--- config.mk ---
export PLATFORM = asap7
export DESIGN_NAME = md5_match_collector
export DESIGN_NICKNAME = d
export VERILOG_FILES = /design/src/rtl/md5_match_collector.sv
export SDC_FILE = /design/constraint.sdc
export NUM_CORES = 2
export LEC_CHECK = 0
export BUFFER_PORTS_ARGS = -buffer_cell BUFx2_ASAP7_75t_R
export CAP_MARGIN = 20
export CORE_ASPECT_RATIO = 1.4
export CORE_MARGIN = 1.2
export CORE_UTILIZATION = 35
export CORNER = TC
export DETAILED_ROUTE_END_ITERATION = 8
export PLACE_DENSITY = 0.53
export SLEW_MARGIN = 20
export SYNTH_ARGS = -nofsm -noshare
export SYNTH_HDL_FRONTEND = slang
export SYNTH_SLANG_ARGS = --single-unit
--- constraint.sdc ---
# times in ps, capacitances in fF
create_clock -name clk -period 795 [get_ports clk]
set_input_delay 159 -clock clk [delete_from_list [all_inputs] [get_ports clk]]
set_output_delay 159 -clock clk [all_outputs]
set_load 2 [all_outputs]
--- src/rtl/md5_match_collector.sv ---
// Collects md5core candidates whose hash equals a loaded target into a small
// FIFO with a registered head, drained through a valid/ready port.
module md5_match_collector #(
  parameter int PIPE_DEPTH = 64,
  parameter int FIFO_DEPTH = 4,
  parameter int CNT_W      = 16
) (
  input  logic             clk,
  input  logic             rst_n,
  input  logic             cand_valid,
  input  logic             target_load,
  input  logic [127:0]     target_hash,
  input  logic [127:0]     hash,
  input  logic [511:0]     message_in,
  output logic             match_valid,
  input  logic             match_ready,
  output logic [511:0]     match_message,
  output logic [CNT_W-1:0] match_count,
  output logic             overflow,
  output logic             busy
);

  localparam int AW = $clog2(FIFO_DEPTH);

  logic [PIPE_DEPTH-1:0] slot_sr;
  logic [127:0]          target_q;
  logic [511:0]          mem [FIFO_DEPTH];
  logic [AW-1:0]         rd_ptr;
  logic [AW-1:0]         wr_ptr;
  logic [AW:0]           fifo_count;

  logic                  slot_valid;
  logic                  hit;
  logic                  fifo_full;
  logic                  pop;
  logic                  push;
  logic [AW-1:0]         rd_ptr_nxt;
  logic [AW:0]           count_nxt;
  logic                  head_from_input;

  // Match detection, FIFO handshake and next-pointer arithmetic.
  always_comb begin
    slot_valid      = slot_sr[PIPE_DEPTH-1];
    hit             = slot_valid && (hash == target_q);
    fifo_full       = (fifo_count == (AW+1)'(FIFO_DEPTH));
    match_valid     = (fifo_count != '0);
    pop             = match_valid && match_ready;
    push            = hit && (!fifo_full || pop);
    rd_ptr_nxt      = rd_ptr + AW'(pop);
    count_nxt       = fifo_count + (AW+1)'(push) - (AW+1)'(pop);
    // The new entry becomes the head when nothing older survives this edge.
    head_from_input = push && (fifo_count == (AW+1)'(pop));
    busy            = (|slot_sr) || match_valid;
  end

  // FIFO storage; contents behind the pointers need no reset.
  always_ff @(posedge clk) begin
    if (push) mem[wr_ptr] <= message_in;
  end

  // Control state: validity pipe, target, FIFO pointers, head register, status.
  always_ff @(posedge clk) begin
    if (!rst_n) begin
      slot_sr       <= '0;
      target_q      <= '0;
      rd_ptr        <= '0;
      wr_ptr        <= '0;
      fifo_count    <= '0;
      match_message <= '0;
      match_count   <= '0;
      overflow      <= 1'b0;
    end else begin
      slot_sr    <= {slot_sr[PIPE_DEPTH-2:0], cand_valid};
      if (target_load) target_q <= target_hash;
      if (push) wr_ptr <= wr_ptr + AW'(1);
      rd_ptr     <= rd_ptr_nxt;
      fifo_count <= count_nxt;
      // Head holds its last value once the FIFO drains empty.
      if (count_nxt != '0)
        match_message <= head_from_input ? message_in : mem[rd_ptr_nxt];
      if (hit && (match_count != '1))
        match_count <= match_count + CNT_W'(1);
      // A drop in the same cycle as a target load still leaves overflow set,
      // so a lost match is never silently hidden.
      if (hit && !push)
        overflow <= 1'b1;
      else if (target_load)
        overflow <= 1'b0;
    end
  end

endmodule

==> impl_metrics.yaml <==
timing:
  rsz0062_at_grt: "false"
  slew_violations: 0
  slew_headroom: 0.05175
  max_freq_mhz: 1309
  timing.hold.ws_ps: 46.73
  tightest_slew_ps: 303.4
  skew_ps: 14.18
  final.period_utilization: 0.9608
  hold_viol_final: 0
  setup_viol: 0
  period_minus_slack_ps: 763.8
floorplanning:
  core_area_um2: 5547
  die_area_um2: 5944
  rows: 326
  die_x_um: 65.50
  die-height_um: 90.75
  start_util: 0.3518
  boundaryPins: 1304
synthesis:
  synth.distinct_cells: 35
  synth_fa_ha_area_frac: 0.0001046
  synth_comb_area_leader: "compound AO/OA/AOI/OAI gates"
  synth-xor-area-share: 0.006516
  syn-num-nets: 15630
  synth.avg_cell_area_um2: 0.1313
  async_flop_share: 0
  ys_warn_count: 1
  ys_ff_latch: 2776
  yosysSeqAreaShare: 0.4149
  synth-compound-area-share: 0.3244
  synthSimpleGateAreaFrac: 0.1856
  ys.flop_type: "DFFHQNx1"
  synth_area_um2: 1951
  synth_cells: 14860
drt:
  drc: 0
  post_drt_wl_per_cell_um: 3.494
  highest_layer: "M6"
  drt-m2-wl_um: 22640
  dr.pass1.iters: 4
  num_vias: 140100
  drtAntennaViolNets: 0
  vias_per_cell: 8.455
  drtIter0Drc: 2430
  m3_length_um: 27850
  wl_um: 57890
  wl_m4_um: 5377
final_layout:
  drive_gt1_frac: 0.3575
  final_nets: 16250
  final_cell_mix: "DFFHQNx1 (2,776), OA21x2 (2,572), NAND2x1 (1,703)"
  fin_cells: 16570
  nFillCells: 26360
  n_antenna_cell: 0
  syn2layout_area_growth_pct: 8.993
  final_common_cell: "DFFHQNx1"
power_and_ir_drop:
  switchingPower_mw: 4.968
  power_frac_comb: 0.377
  intPower_mw: 9.306
  p_leak_nw: 2185
  clkPwrFrac: 0.269
  power_frac_seq: 0.354
  switching_share: 0.3480
  total_power_mw: 14.28
  powerDensity_nw_per_um2: 6713
  vdd_ir_drop_max_v: 0.004100
clocking:
  htree_levels: 4
  clockBufferDepth: 4
  numCtsBuffers: 156
  tritoncts: "done"
  clock-sinks: 2776
  clock_latency_ps: 138
  cts_hold_buf: 0
  clk_pin_slew_ps: 22
  cts_setup_buffers: 0
  cts_resized: 0
  cts-root-buf: "BUFx24"
critical_path:
  crit_path_cell_trace: "OAI22x1 -> OR5x1 -> OR4x1 -> OR4x1 -> OR5x1 -> OR3x1 -> AOI21x1 -> FAx1 -> XNOR2x2 -> XNOR2x2 -> NAND2x1 -> OR3x1 -> INVx1 -> OA211x2 -> BUFx3 -> BUFx6f -> BUFx3 -> OA211x2 -> AO21x1"
  crit_path_top_delay_cell: "DFFHQNx1"
  path_class: "reg2reg"
  required_ps: 921
  crit_path_max_incr_delay_ps: 79
  crit_buf_inv: 4
  cp_top_family: "simple AND/OR/NAND/NOR gates"
  cp_max_fo: 22
  critical_path.startpoint_type: "register"
  critPathCaptureType: "register"
  cp.arrival_ps: 890
placed_design:
  dp.cells: 16280
  gpl.final_weighted_congestion: 0.6023
  post-dp-hpwl_um: 40100
  port_buffers: 1303
outcome:
  status: "finished, final reports clean"
flow_run:
  max_cap_violations: 0
global_route:
  first_global_vias: 122100
  grt_remaining_overflow: 0
  grt_pass1_wl_um: 81850
  grt.total_usage: 0.1114
  grt_max_degree: 137
min_path:
  hold_class: "in2reg"
[worst reg2reg max path: stages (launching register included)]
cell	delay (ps)
DFFHQNx1	79
OAI22x1	35
OR5x1	53
OR4x1	37
OR4x1	43
OR5x1	57
OR3x1	38
AOI21x1	20
FAx1	27
XNOR2x2	35
XNOR2x2	37
NAND2x1	16
OR3x1	23
INVx1	8
OA211x2	46
BUFx3	38
BUFx6f	36
BUFx3	63
OA211x2	39
AO21x1	24
[routing by layer]
layer / vias to the layer above / global-route usage
M1: 52850 / -
M2: 79970 / 0.2541
M3: 6348 / 0.2253
M4: 899 / 0.03865
M5: 6 / 0.02457
M6: 0 / 0
M7: - / 0
[metrics by stage]
stage          setup TNS (ps)  area, um^2  utilization  worst slack, ps
6_report                    0        2127       0.3834            31.15
5_1_grt                     0        2127       0.3834            9.518
4_1_cts                     0        2121       0.3824            36.37
3_5_place_dp           -15349        2035       0.3669           -56.81
3_3_place_gp           -14226        2035       0.3668           -53.93
2_1_floorplan               0        1952            -           0.7869
[power by group through the flow]
stage,registers [mW],logic [mW],clock network [mW]
floorplan,5.18,3.90,0
global placement,5.19,5.35,0
detailed placement,5.19,5.36,0
CTS,5.06,5.37,3.89
global route,5.06,5.63,4.01
finish,5.05,5.38,3.84
[Yosys cell counts, types with 8 or more instances]
library cell | number | share of area
NOR2x1 | 628 | 0.028
AO22x1 | 18 | 0.0012
AO221x1 | 10 | 0.00075
AND5x1 | 30 | 0.0018
OAI22x1 | 9 | 0.00067
NAND2x1 | 1704 | 0.076
AOI211x1 | 513 | 0.046
OA21x2 | 2572 | 0.13
NOR3x1 | 11 | 0.00090
OR4x1 | 30 | 0.0016
XNOR2x2 | 37 | 0.0030
AND3x1 | 1555 | 0.070
OR3x1 | 28 | 0.0013
INVx1 | 559 | 0.013
AOI21x1 | 526 | 0.031
BUFx3 | 87 | 0.0039
DFFHQNx1 | 2776 | 0.41
OR2x2 | 24 | 0.0011
XOR2x2 | 39 | 0.0032
OAI21x1 | 8 | 0.00048
OA211x2 | 646 | 0.039
AO21x1 | 1553 | 0.070
AND4x1 | 28 | 0.0015
OR5x1 | 22 | 0.0013
BUFx2 | 1383 | 0.052
AND2x2 | 37 | 0.0017
[area by class of cell]
class,instances,area (um^2),area share
multi-input combinational,10050,1008,0.4742
sequential,2776,809.5,0.3806
timing repair buffer,1932,169.5,0.07972
clock buffer,235,80.58,0.03789
tap,980,28.58,0.01344
inverter,559,24.52,0.01153
clock inverter,36,5.628,0.002646
[sequential cells by signal (all words and copies together) (netlist names)]
name           count
target_q         128
slot_sr           64
match_message    512
wr_ptr             2
mem             2048
match_count       16
fifo_count         3
overflow           1
rd_ptr             2
[final timing paths]
check                                                start                         endpoint  slack [ps]  depth (start not counted)
worst min register to register       slot_sr[2]$_SDFF_PN0_            slot_sr[3]$_SDFF_PN0_          48                          1
worst min-delay path                       message_in[120]            mem[3][120]$_DFFE_PP_          47                          2
worst max register to register  target_q[118]$_SDFFE_PN0P_  match_message[145]$_SDFFE_PN0P_          31                         19
worst max-delay path            target_q[118]$_SDFFE_PN0P_  match_message[145]$_SDFFE_PN0P_          31                         19
[cells by family (layout without fill, tap and decap cells)]
| logic type | Yosys count | count (layout) |
|---|---|---|
| compound gates | 5869 | 5869 |
| simple gates | 4101 | 4101 |
| flops | 2776 | 2776 |
| buf+inv | 2034 | 2762 |
| xor+xnor | 79 | 79 |
| fa+ha+maj | 1 | 1 |
Note: power is estimated with default switching activity, not from simulation.
